The PDK used here is ASAP7 with modified .lib files: the timing, capacitance and power values were changed, while the .lef, .gds and wire RC files are unchanged. All results below are for the modified .lib, and differ from what the original PDK gives.

$ cat src/rtl/alu_operand_stage.sv
// ID/EX operand stage: registers decode fields and selects forwarded ALU operands.
// Define FORWARDING_EN to enable EX/MEM and MEM/WB operand forwarding.
module alu_operand_stage #(
   parameter int DATA_WIDTH = 32,
   parameter int REG_AW     = 5
) (
   input  logic                  clk,
   input  logic                  reset,
   input  logic                  stall,
   input  logic                  flush,
   input  logic                  id_valid,
   input  logic [DATA_WIDTH-1:0] id_rs_data,
   input  logic [DATA_WIDTH-1:0] id_rt_data,
   input  logic [DATA_WIDTH-1:0] id_imm,
   input  logic [4:0]            id_shamt,
   input  logic [REG_AW-1:0]     id_rs,
   input  logic [REG_AW-1:0]     id_rt,
   input  logic [REG_AW-1:0]     id_dest,
   input  logic [3:0]            id_alu_control,
   input  logic                  id_alu_src,
   input  logic                  id_shift,
   input  logic                  id_reg_write,
   input  logic                  id_mem_read,
   input  logic                  id_mem_write,
   input  logic                  id_mem_to_reg,
   input  logic                  exmem_reg_write,
   input  logic [REG_AW-1:0]     exmem_rd,
   input  logic [DATA_WIDTH-1:0] exmem_result,
   input  logic                  memwb_reg_write,
   input  logic [REG_AW-1:0]     memwb_rd,
   input  logic [DATA_WIDTH-1:0] memwb_result,
   output logic [DATA_WIDTH-1:0] operand1,
   output logic [DATA_WIDTH-1:0] operand2,
   output logic [3:0]            alu_control,
   output logic                  ex_valid,
   output logic                  ex_reg_write,
   output logic                  ex_mem_read,
   output logic                  ex_mem_write,
   output logic                  ex_mem_to_reg,
   output logic [REG_AW-1:0]     ex_dest,
   output logic [DATA_WIDTH-1:0] ex_store_data
);

   logic [DATA_WIDTH-1:0] rs_data, rt_data, imm;
   logic [4:0]            shamt;
   logic [REG_AW-1:0]     rs, rt;
   logic                  alu_src, shift;
   logic [DATA_WIDTH-1:0] rs_fwd, rt_fwd;
   logic                  bubble;

   // An invalid decode slot is treated exactly like a flush unless stalled.
   assign bubble = flush | (~stall & ~id_valid);

   always_ff @(posedge clk or posedge reset) begin
      if (reset) begin
         ex_valid      <= 1'b0;
         rs_data       <= '0;
         rt_data       <= '0;
         imm           <= '0;
         shamt         <= '0;
         rs            <= '0;
         rt            <= '0;
         ex_dest       <= '0;
         alu_control   <= '0;
         alu_src       <= 1'b0;
         shift         <= 1'b0;
         ex_reg_write  <= 1'b0;
         ex_mem_read   <= 1'b0;
         ex_mem_write  <= 1'b0;
         ex_mem_to_reg <= 1'b0;
      end else if (bubble) begin
         ex_valid      <= 1'b0;
         rs_data       <= '0;
         rt_data       <= '0;
         imm           <= '0;
         shamt         <= '0;
         rs            <= '0;
         rt            <= '0;
         ex_dest       <= '0;
         alu_control   <= '0;
         alu_src       <= 1'b0;
         shift         <= 1'b0;
         ex_reg_write  <= 1'b0;
         ex_mem_read   <= 1'b0;
         ex_mem_write  <= 1'b0;
         ex_mem_to_reg <= 1'b0;
      end else if (!stall) begin
         ex_valid      <= 1'b1;
         rs_data       <= id_rs_data;
         rt_data       <= id_rt_data;
         imm           <= id_imm;
         shamt         <= id_shamt;
         rs            <= id_rs;
         rt            <= id_rt;
         ex_dest       <= id_dest;
         alu_control   <= id_alu_control;
         alu_src       <= id_alu_src;
         shift         <= id_shift;
         ex_reg_write  <= id_reg_write;
         ex_mem_read   <= id_mem_read;
         ex_mem_write  <= id_mem_write;
         ex_mem_to_reg <= id_mem_to_reg;
      end
   end

`ifdef FORWARDING_EN
   // EX/MEM is the younger result, so it is checked first; r0 never forwards.
   always_comb begin
      rs_fwd = rs_data;
      if (exmem_reg_write && exmem_rd == rs && rs != '0)
         rs_fwd = exmem_result;
      else if (memwb_reg_write && memwb_rd == rs && rs != '0)
         rs_fwd = memwb_result;
   end

   always_comb begin
      rt_fwd = rt_data;
      if (exmem_reg_write && exmem_rd == rt && rt != '0)
         rt_fwd = exmem_result;
      else if (memwb_reg_write && memwb_rd == rt && rt != '0)
         rt_fwd = memwb_result;
   end
`else
   logic unused_fwd;
   assign unused_fwd = ^{exmem_reg_write, exmem_rd, exmem_result,
                         memwb_reg_write, memwb_rd, memwb_result,
                         rs, rt};
   assign rs_fwd = rs_data;
   assign rt_fwd = rt_data;
`endif

   assign operand1      = shift ? DATA_WIDTH'(shamt) : rs_fwd;
   assign operand2      = alu_src ? imm : rt_fwd;
   assign ex_store_data = rt_fwd;

endmodule
$ cat config.mk
export PLATFORM = asap7
export DESIGN_NAME = alu_operand_stage
export DESIGN_NICKNAME = d
export VERILOG_FILES = /design/src/rtl/alu_operand_stage.sv
export SDC_FILE = /design/constraint.sdc
export NUM_CORES = 1
export LEC_CHECK = 0
export ABC_AREA = 1
export BC_NLDM_LIB_FILES = /design/modified/asap7sc7p5t_AO_RVT_FF_nldm_211120.lib /design/modified/asap7sc7p5t_INVBUF_RVT_FF_nldm_220122.lib /design/modified/asap7sc7p5t_OA_RVT_FF_nldm_211120.lib /design/modified/asap7sc7p5t_SIMPLE_RVT_FF_nldm_211120.lib /design/modified/asap7sc7p5t_SEQ_RVT_FF_nldm_220123.lib
export BUFFER_PORTS_ARGS = -buffer_cell BUFx2_ASAP7_75t_R
export CORE_MARGIN = 3
export CORE_UTILIZATION = 35
export CORNER = BC
export CTS_CLUSTER_SIZE = 14
export DETAILED_ROUTE_END_ITERATION = 10
export GPL_TIMING_DRIVEN = 1
export MAX_ROUTING_LAYER = M5
export SYNTH_ARGS = -nofsm -noshare
export SYNTH_HDL_FRONTEND = slang
export SYNTH_SLANG_ARGS = --single-unit
export TNS_END_PERCENT = 30
$ cat constraint.sdc
# times in ps, capacitances in fF
create_clock -name clk -period 320 [get_ports clk]
set_input_delay 64 -clock clk [delete_from_list [all_inputs] [get_ports clk]]
set_output_delay 64 -clock clk [all_outputs]
set_load 1 [all_outputs]
$ cat asap7_excerpts/config.mk
# From asap7/config.mk (excerpt)
# A value set with ?= is a default, which the design's own settings replace.
export DONT_USE_CELLS          = *x1p*_ASAP7* *xp*_ASAP7*
export DONT_USE_CELLS          += SDF* ICG*
export IO_PLACER_H             ?= M4
export IO_PLACER_V             ?= M5
export MIN_ROUTING_LAYER       ?= M2
export MIN_CLK_ROUTING_LAYER   ?= M4
export MAX_ROUTING_LAYER       ?= M7
$ cat asap7_excerpts/tech.lef
# From asap7/lef/asap7_tech_1x_201209.lef (excerpt)
LAYER M1
  TYPE ROUTING ;
  DIRECTION VERTICAL ;
  PITCH 0.036 ;
  WIDTH 0.018 ;
END M1
LAYER M2
  TYPE ROUTING ;
  DIRECTION HORIZONTAL ;
  WIDTH 0.018 ;
  PITCH 0.045 0.036 ;
END M2
LAYER M3
  TYPE ROUTING ;
  DIRECTION VERTICAL ;
  PITCH 0.036 ;
  WIDTH 0.018 ;
END M3
LAYER M4
  TYPE ROUTING ;
  DIRECTION HORIZONTAL ;
  PITCH 0.048 ;
  WIDTH 0.024 ;
END M4
LAYER M5
  TYPE ROUTING ;
  DIRECTION VERTICAL ;
  PITCH 0.048 ;
  WIDTH 0.024 ;
END M5
LAYER M6
  TYPE ROUTING ;
  DIRECTION HORIZONTAL ;
  PITCH 0.064 ;
  WIDTH 0.032 ;
END M6
LAYER M7
  TYPE ROUTING ;
  DIRECTION VERTICAL ;
  PITCH 0.064 ;
  WIDTH 0.032 ;
  TYPE ROUTING ;
  DIRECTION VERTICAL ;
END M7
# From asap7/lef/asap7sc7p5t_28_R_1x_220121a.lef (excerpt)
SITE asap7sc7p5t
  CLASS CORE ;
  SIZE 0.054 BY 0.270 ;
END asap7sc7p5t
$ cat asap7_excerpts/setRC.tcl
# From asap7/setRC.tcl (excerpt)
# Resistance in kohm and capacitance in fF, per um of wire. Final timing uses extracted values instead.
set_layer_rc -layer M2 -resistance 4.62311E-02 -capacitance 1.84542E-01
set_layer_rc -layer M3 -resistance 3.63251E-02 -capacitance 1.53955E-01
set_layer_rc -layer M4 -resistance 2.03083E-02 -capacitance 1.89434E-01
set_layer_rc -layer M5 -resistance 1.93005E-02 -capacitance 1.71593E-01
set_layer_rc -layer M6 -resistance 1.18619E-02 -capacitance 1.76146E-01
set_layer_rc -layer M7 -resistance 1.25311E-02 -capacitance 1.47030E-01
set_wire_rc -signal -resistance 3.23151E-02 -capacitance 1.73323E-01
set_wire_rc -clock -resistance 5.13971E-02 -capacitance 1.44549E-01
$ cat asap7_excerpts/modified/cells.lib
/* Modified .lib (not the original ASAP7 values) */
/* Excerpt of the modified library that the flow read. Cells: for some kinds of gate, the type with
   the most instances after synthesis. Some cells of the worst setup path after synthesis are
   included. Some of that path's arcs have their delay table, with only the index points near the
   path's slews and loads. Of an arc's conditions, only those that set its delay on the path are
   kept. The other tables are samples, cut to their first index points. All files have the units and
   conditions of the first. Everything else is left out. */
/* /design/modified/asap7sc7p5t_AO_RVT_FF_nldm_211120.lib (modified) */
library (asap7sc7p5t_AO_RVT_FF_nldm_211120) {
  delay_model : table_lookup;
  capacitive_load_unit (1,ff);
  leakage_power_unit : "1pW";
  time_unit : "1ps";
  voltage_unit : "1V";
  nom_voltage : 0.77;
  lu_table_template (delay_template_7x7_x1) {
    variable_1 : input_net_transition;
    variable_2 : total_output_net_capacitance;
  }
  cell (AO21x1_ASAP7_75t_R) {
    area : 0.08748;
    leakage_power () {
      value : 35.2665;
    }
    pin (Y) {
      direction : output;
      function : "(A1 * A2) + (B)";
      max_capacitance : 46.08;
      timing () {
        related_pin : "B";
        timing_sense : positive_unate;
        timing_type : combinational;
        when : "(!A1 * A2)";
        cell_fall (delay_template_7x7_x1) {
          index_1 ("5, 10");
          index_2 ("0.72, 1.44");
          values ( \
            "10.3403, 11.8465", \
            "11.1095, 12.6169" \
          );
        }
      }
    }
    pin (A1) {
      direction : input;
      capacitance : 0.471206;
      rise_capacitance : 0.471206;
      fall_capacitance : 0.464814;
    }
    pin (A2) {
      direction : input;
      capacitance : 0.481971;
      rise_capacitance : 0.481971;
      fall_capacitance : 0.481841;
    }
    pin (B) {
      direction : input;
      capacitance : 0.482192;
      rise_capacitance : 0.476382;
      fall_capacitance : 0.482192;
    }
  }
}
/* /design/modified/asap7sc7p5t_INVBUF_RVT_FF_nldm_220122.lib (modified) */
library (asap7sc7p5t_INVBUF_RVT_FF_nldm_211120) {
  lu_table_template (delay_template_7x7_x1) {
    variable_1 : input_net_transition;
    variable_2 : total_output_net_capacitance;
  }
  cell (BUFx2_ASAP7_75t_R) {
    area : 0.0729;
    leakage_power () {
      value : 66.1037;
    }
    pin (Y) {
      direction : output;
      function : "A";
      max_capacitance : 92.16;
      timing () {
        related_pin : "A";
        timing_sense : positive_unate;
        timing_type : combinational;
        cell_rise (delay_template_7x7_x1) {
          index_1 ("5, 10");
          index_2 ("1.44, 2.88");
          values ( \
            "13.603, 16.0545", \
            "15.2375, 17.6828" \
          );
        }
      }
    }
    pin (A) {
      direction : input;
      capacitance : 0.4097;
      rise_capacitance : 0.4097;
      fall_capacitance : 0.409461;
    }
  }
  cell (BUFx3_ASAP7_75t_R) {
    area : 0.08748;
    pin (Y) {
      direction : output;
      function : "A";
      max_capacitance : 92.16;
      timing () {
        related_pin : "A";
        timing_sense : positive_unate;
        timing_type : combinational;
        cell_rise (delay_template_7x7_x1) {
          index_1 ("10, 20");
          index_2 ("5.76, 11.52");
          values ( \
            "18.7243, 24.3498", \
            "21.6181, 27.198" \
          );
        }
      }
    }
    pin (A) {
      direction : input;
      capacitance : 0.492394;
      rise_capacitance : 0.49229;
      fall_capacitance : 0.492394;
    }
  }
  cell (BUFx4f_ASAP7_75t_R) {
    area : 0.11664;
    pin (Y) {
      direction : output;
      function : "A";
      max_capacitance : 184.32;
      timing () {
        related_pin : "A";
        timing_sense : positive_unate;
        timing_type : combinational;
        cell_rise (delay_template_7x7_x1) {
          index_1 ("5, 10, 20");
          index_2 ("5.76, 11.52");
          values ( \
            "15.5558, 19.8854", \
            "17.1413, 21.5026", \
            "19.9439, 24.2861" \
          );
        }
      }
    }
    pin (A) {
      direction : input;
      capacitance : 0.773864;
      rise_capacitance : 0.773864;
      fall_capacitance : 0.773467;
    }
  }
  cell (INVx1_ASAP7_75t_R) {
    area : 0.04374;
    leakage_power () {
      value : 26.7453;
    }
    pin (Y) {
      direction : output;
      function : "!A";
      max_capacitance : 46.08;
      timing () {
        related_pin : "A";
        timing_sense : negative_unate;
        timing_type : combinational;
        cell_rise (delay_template_7x7_x1) {
          index_1 ("5, 10, 20");
          index_2 ("0.72, 1.44, 2.88");
          values ( \
            "4.83918, 6.67921, 10.2823", \
            "6.21629, 8.24607, 11.8329", \
            "8.16516, 10.8613, 15.1098" \
          );
        }
      }
    }
    pin (A) {
      direction : input;
      capacitance : 0.478601;
      rise_capacitance : 0.478575;
      fall_capacitance : 0.478601;
    }
  }
}
/* /design/modified/asap7sc7p5t_OA_RVT_FF_nldm_211120.lib (modified) */
library (asap7sc7p5t_OA_RVT_FF_nldm_211120) {
  lu_table_template (delay_template_7x7_x1) {
    variable_1 : input_net_transition;
    variable_2 : total_output_net_capacitance;
  }
  power_lut_template (power_template_7x7_x1) {
    variable_1 : input_transition_time;
    variable_2 : total_output_net_capacitance;
  }
  cell (OAI21x1_ASAP7_75t_R) {
    area : 0.11664;
    leakage_power () {
      value : 40.2928;
    }
    pin (Y) {
      direction : output;
      function : "(!A1 * !A2) + (!B)";
      max_capacitance : 46.08;
      timing () {
        related_pin : "A1";
        timing_sense : negative_unate;
        timing_type : combinational;
        cell_rise (delay_template_7x7_x1) {
          index_1 ("5, 10");
          index_2 ("0.72, 1.44, 2.88");
          values ( \
            "5.41311, 6.77343, 9.40537", \
            "6.48196, 7.82093, 10.4609" \
          );
        }
      }
      internal_power () {
        related_pin : "B";
        when : "(!A1 * A2)";
        rise_power (power_template_7x7_x1) {
          index_1 ("5, 10");
          index_2 ("0.72, 1.44, 2.88");
          values ( \
            "0.470748, 0.47985, 0.49251", \
            "0.459842, 0.465335, 0.47694" \
          );
        }
      }
    }
    pin (A1) {
      direction : input;
      capacitance : 1.01615;
      rise_capacitance : 1.01615;
      fall_capacitance : 1.00443;
    }
    pin (A2) {
      direction : input;
      capacitance : 0.884714;
      rise_capacitance : 0.88364;
      fall_capacitance : 0.884714;
    }
    pin (B) {
      direction : input;
      capacitance : 1.13069;
      rise_capacitance : 1.13018;
      fall_capacitance : 1.13069;
    }
  }
}
/* /design/modified/asap7sc7p5t_SIMPLE_RVT_FF_nldm_211120.lib (modified) */
library (asap7sc7p5t_SIMPLE_RVT_FF_nldm_250407) {
  lu_table_template (delay_template_7x7) {
    variable_1 : input_net_transition;
    variable_2 : total_output_net_capacitance;
  }
  power_lut_template (power_template_7x7) {
    variable_1 : input_transition_time;
    variable_2 : total_output_net_capacitance;
  }
  cell (NAND2x1_ASAP7_75t_R) {
    area : 0.08748;
    cell_leakage_power : 58.4182;
    leakage_power () {
      value : 58.4182;
    }
    pin (Y) {
      direction : output;
      function : "(!A) + (!B)";
      max_capacitance : 46.08;
      timing () {
        related_pin : "A";
        timing_sense : negative_unate;
        timing_type : combinational;
        cell_rise (delay_template_7x7) {
          index_1 ("5, 10");
          index_2 ("0.72, 1.44");
          values ( \
            "7.057, 8.87905", \
            "8.54852, 10.3815" \
          );
        }
      }
      internal_power () {
        related_pin : "B";
        rise_power (power_template_7x7) {
          index_1 ("5, 10, 20");
          index_2 ("0.72, 1.44, 2.88");
          values ( \
            "0.32115, 0.351121, 0.378543", \
            "0.292908, 0.318911, 0.349155", \
            "0.282923, 0.298479, 0.319348" \
          );
        }
      }
    }
    pin (A) {
      direction : input;
      capacitance : 0.798445;
      rise_capacitance : 0.798445;
      fall_capacitance : 0.773529;
    }
    pin (B) {
      direction : input;
      capacitance : 0.799607;
      rise_capacitance : 0.798416;
      fall_capacitance : 0.799607;
    }
  }
  cell (NOR2x1_ASAP7_75t_R) {
    area : 0.08748;
    cell_leakage_power : 20.6428;
    leakage_power () {
      value : 20.6428;
    }
    pin (Y) {
      direction : output;
      function : "(!A * !B)";
      max_capacitance : 46.08;
      timing () {
        related_pin : "A";
        timing_sense : negative_unate;
        timing_type : combinational;
        cell_fall (delay_template_7x7) {
          index_1 ("10, 20, 40");
          index_2 ("0.72, 1.44, 2.88");
          values ( \
            "6.18645, 7.50192, 10.0306", \
            "7.861, 9.52854, 12.3252", \
            "10.119, 12.3134, 15.948" \
          );
        }
      }
    }
    pin (A) {
      direction : input;
      capacitance : 0.904235;
      rise_capacitance : 0.873783;
      fall_capacitance : 0.904235;
    }
    pin (B) {
      direction : input;
      capacitance : 0.916478;
      rise_capacitance : 0.916478;
      fall_capacitance : 0.914851;
    }
  }
  cell (TIEHIx1_ASAP7_75t_R) {
    area : 0.04374;
    cell_leakage_power : 0.821604;
    leakage_power () {
      value : 0.821604;
    }
    pin (H) {
      direction : output;
      function : "1";
    }
  }
}
/* /design/modified/asap7sc7p5t_SEQ_RVT_FF_nldm_220123.lib (modified) */
library (asap7sc7p5t_SEQ_RVT_FF_nldm_220123) {
  lu_table_template (delay_template_7x7) {
    variable_1 : input_net_transition;
    variable_2 : total_output_net_capacitance;
  }
  power_lut_template (passive_power_template_7x1) {
    variable_1 : input_transition_time;
  }
  cell (DFFASRHQNx1_ASAP7_75t_R) {
    area : 0.37908;
    leakage_power () {
      value : 137.283;
    }
    pin (QN) {
      direction : output;
      function : "IQN";
      max_capacitance : 46.08;
      timing () {
        related_pin : "CLK";
        timing_sense : non_unate;
        timing_type : rising_edge;
        cell_rise (delay_template_7x7) {
          index_1 ("5, 10, 20");
          index_2 ("0.72, 1.44, 2.88");
          values ( \
            "24.383, 26.714, 30.5616", \
            "25.3829, 27.7207, 31.57", \
            "27.1701, 29.5081, 33.3571" \
          );
        }
      }
    }
    pin (CLK) {
      direction : input;
      capacitance : 0.337112;
      rise_capacitance : 0.337112;
      fall_capacitance : 0.336982;
      internal_power () {
        when : "(!D * !RESETN * !SETN * !QN)";
        rise_power (passive_power_template_7x1) {
          index_1 ("5, 10");
          values ( \
            "0.270945, 0.267025" \
          );
        }
      }
    }
    pin (D) {
      direction : input;
      capacitance : 0.417697;
      rise_capacitance : 0.417697;
      fall_capacitance : 0.415742;
    }
    pin (RESETN) {
      direction : input;
      capacitance : 0.537949;
      rise_capacitance : 0.537949;
      fall_capacitance : 0.536203;
    }
    pin (SETN) {
      direction : input;
      capacitance : 0.780188;
      rise_capacitance : 0.778614;
      fall_capacitance : 0.780188;
    }
    ff (IQN,IQNN) {
      clear : "!SETN";
      clocked_on : "CLK";
      next_state : "!D";
      preset : "!RESETN";
    }
  }
}
(results with the modified .lib)
* Yosys cells after proc, flatten, opt, wreduce, memory -nomap -nowiden *
Index checks and enable logic that the tools add are counted.
Widths: inputs -> output; s select.

word-level totals
  flip-flop bits (word level) = 117
  input port bits = 207
  word-level logic and storage cells = 46

operators by class
  equal/unequal tests = 1
  multiplexer cells = 28
  bitwise gates (word level) = 4

operator list
  operator            count
  $mux 32             8
  $mux 5              4
  $mux 1              14
  $mux 4              2
  $ne 2x1->1 const B  1
  $not 1->1           2
  $and 1x1->1         1
  $or 1x1->1          1

* Depth between registers and ports, before layout *
  word-level depth = 4
  depth in mapped cells = 7

* Least setup slack after synthesis *
Ideal clock, no wire load.

  path kind = reg-to-output
  start = register alu_src
  end = output operand2[13]
  data arrival time = 94.3 ps
  data required time = 256.0 ps
  path slack = 161.7 ps
  cell stages (with the launch flop) = 6
  path buffers = 3
  cells stage by stage = DFFASRHQNx1 -> BUFx2 -> BUFx4f -> BUFx3 -> NOR2x1 -> AO21x1

between the ends
  cells in the longest elaborated chain, start to end = 1

ends and longest elaborated chain
  what                      RTL line  source
  start: declaration        47        logic alu_src, shift;
  start signal: assignment  97        alu_src <= id_alu_src;
  $mux 32                   133       assign operand2 = alu_src ? imm : rt_fwd;
  end: declaration          33        output logic [DATA_WIDTH-1:0] operand2,

Every way passes these cells.

* Worst setup path in the final report *
  start = register alu_src
  end = output operand2[30]

Same word-level chain as after synthesis.

* Use of the excerpt's cells after synthesis *
cells by type
  cell type        count  area (sq um)
  INVx1            235    10.279
  NAND2x1          119    10.410
  DFFASRHQNx1      117    44.352
  OAI21x1          116    13.530
  NOR2x1           65     5.686
  AO21x1           37     3.237
  BUFx2            22     1.604
  BUFx3            7      0.612
  BUFx4f           1      0.117
  TIEHIx1          1      0.044
  other types (3)  8      1.079
  all cells        728    90.950

* Worst setup path after synthesis, arc by arc *
Ideal clock, no wire load.

start of the path
  path kind = reg-to-output
  clock arrival at the launching flip-flop = 0.0 ps

arcs
  cell type    timing arc  edges       slew at the input (ps)  fanout  load (fF)  cell delay (ps)
  DFFASRHQNx1  CLK->QN     rise->rise  0.0                     1       0.41       22.4
  BUFx2        A->Y        rise->rise  7.5                     2       1.18       14.0
  BUFx4f       A->Y        rise->rise  7.3                     10      6.19       16.6
  BUFx3        A->Y        rise->rise  13.1                    10      8.74       22.5
  NOR2x1       A->Y        rise->fall  21.8                    1       0.48       7.5
  AO21x1       B->Y        fall->fall  7.7                     1       1.00       11.3

at the end point
  data arrival time = 94.3 ps
  data required time = 256.0 ps
  path slack = 161.7 ps

(results with the modified .lib)
==> summary.md <==
| Metric | Value |
|---|---|
| Syn avg cell area | `0.125 µm²` |
| First-pass GRT wire length | `3.62 mm` |
| Syn Inst Count | `728` |
| PwrDens | `11100 mW/mm²` |
| Setup tns final | `0 ps` |
| Final worst setup slack | `47.1 ps` |
| Syn. warnings | `1` |
| Clock Tree Buf Depth | `2` |
| Crit-path max cell delay | `61 ps` |
| CTS clk-pin slew, worst paths | `11 ps` |
| RSZ-0062 raised after global routing | `no` |
| Startpoint class of the critical path | `register` |
| HPWL after DPL | `1.96 mm` |
| # hold bufs at CTS | `0` |
| CP arrival | `209 ps` |
| Final Cycle Share | `85.3%` |
| CP bufs+invs | `2` |
| Largest net degree at the start of global routing | `43` |
| Critical path's slowest cell | `DFFASRHQNx1` |
| Leak | `39.2 nW` |
| Gpl congestion | `0.554` |
| Synth top area cells | `DFFASRHQNx1, OAI21x1, NAND2x1, INVx1, NOR2x1` |
| Row cnt | `58` |
| Core area | `252 µm²` |
| Post-CTS sizing | `0` |
| Area of placed instances | `115 µm²` |
| Skew final | `0 ps` |
| CTS Buf Count | `17` |
| Crit Path Max Fanout | `42` |
| Peak VDD IR | `5.94 mV` |
| Post-place setup slack | `109 ps` |
| Insertion delay to the later sink of the worst-skew pair | `58 ps` |
| Setup CP Type | `reg2out` |
| Starting DRT DRC Count | `124` |
| Ratio of cells with drive above 1 in the final layout | `25.8%` |
| Worst hold path type | `in2reg` |
| Initial Utilization | `36.1%` |
| Max-cap check violation count | `0` |
| Root buf cell | `BUFx4` |
| Die area | `489 µm²` |
| Synth top area share | `48.8%` |
| Vias per inst | `5.39` |
| Antenna viol nets, final | `0` |
| Slew headroom | `58.6%` |
| H-tree Lvls | `4` |
| Seq/Total Area, Yosys | `48.8%` |
| Tot GR Track Use | `7.90%` |
| Design area | `121 µm²` |
| Worst endpoint required time | `256 ps` |
| Slew Viols, Final | `0` |
| Largest area contributor in the netlist | `DFFASRHQNx1` |
| Post-Syn Area | `91.0 µm²` |
| Number of nets in the layout | `1278` |
| WL per Instance | `2.07 µm` |
| Area growth, synth to finish | `33.0%` |
| Vias in the first global route | `6076` |
| IO buf count | `230` |
| First-pass DRT Iterations | `4` |
| FF+latch count, synth | `117` |
| Via Count | `6469` |
| Post-CTS Setup Bufs | `0` |
| CTS tree | `done` |
| DIE WIDTH | `22.1 µm` |
| Status | `finished, final reports clean` |
| Ports | `317` |
| Total grt overflow | `0` |
| Num Clock Sinks | `117` |
| Die height | `22.1 µm` |
| Fin crit period | `273 ps` |
| Tightest Pin Transition | `132 ps` |
| Fin. Hold Viols | `0` |
| Fmax | `3660 MHz` |
| Netlist cell types | `13` |
| Worst setup EP type | `primary output` |
| ANT cells | `0` |
| Final setup viols | `0` |
| Crit path max-delay family | `flip-flops` |
| Critical-path cell list | `BUFx6f -> NOR2x1 -> AO21x1 -> BUFx2` |
| Final Util | `48.0%` |
| Post-route DRC violation count | `0` |
| WL final | `2.49 mm` |
worst register-to-register path, stage by stage (launching register included):
cell and delay (ps):
DFFASRHQNx1 59, INVx1 18, NAND2x1 8, OAI21x1 5
cell families (layout without fill, tap and decap cells):
| kind of cell | Yosys count | after routing | synth area share [%] |
|---|---|---|---|
| AND/OR/NAND/NOR | 185 | 185 | 17.9 |
| AO/OA/AOI/OAI | 153 | 153 | 18.4 |
| other | 1 | 117 | 0.0481 |
| buffers and inverters | 272 | 512 | 14.9 |
| flip-flops | 117 | 117 | 48.8 |
report_power, final:
part,switching [mW],internal [mW]
sequential,0.0107,0.292
combinational,0.0929,0.0925
clock,0.196,0.663
total,0.300,1.05
cell usage after synthesis (all sizes together):
library cell,n
INV,236
NAND2,119
DFFASRHQN,117
OAI21,116
NOR2,66
AO21,37
BUF,36
TIEHI,1
final timing paths:
kind	endpoint	depth (start not counted)	slack (ps)	start
setup / recovery	operand2[30]	4	47	alu_src
hold / removal	imm[3]	3	18	id_imm[3]
setup reg to reg	alu_src	3	221	alu_src
hold reg to reg	ex_reg_write	3	33	ex_reg_write
max in group asynchronous	ex_store_data[8]	3	218	reset
min in group asynchronous	rs_data[12]	2	33	reset
final cells by class:
class	count	area (µm²)
clock buffers	23	5.53
clock inverters	9	0.773
fillers	1454	131
inverters	236	10.4
multi-input cells	338	33.1
flip-flops and latches	117	44.4
well taps	116	3.38
tie cells	117	5.12
repair buffers	244	18.4
per-layer routing:
layer | vias to the layer above | share of wire (%) | GRT usage, % | routed length [µm]
M6 | 0 | 0 | - | 0
M7 | - | 0 | - | 0
M4 | 164 | 13 | 4.09 | 328
M5 | 0 | 9.7 | 3.27 | 241
M2 | 3297 | 33 | 11.3 | 810
M3 | 364 | 45 | 11.4 | 1110
M1 | 2644 | - | - | -
layout by cell type, fill, tap and decap left out, drive strengths merged:
| master | synthesis | routed |
|---|---|---|
| DFFASRHQN | 117 | 117 |
| INV | 236 | 245 |
| NAND2 | 119 | 119 |
| TIEHI | 1 | 117 |
| OAI21 | 116 | 116 |
| AO21 | 37 | 37 |
| NOR2 | 66 | 66 |
| BUF | 36 | 267 |
metrics by stage:
stage	power, mW	hold slack (ps)	std cells
5_1_grt	1.39	13.3	1200
3_3_place_gp	0.497	32.8	1168
2_1_floorplan	0.418	31.9	844
3_5_place_dp	0.498	33.1	1168
4_1_cts	1.36	14.8	1200
6_report	1.35	17.7	1200
No activity file was read; power rests on OpenSTA's default activity.
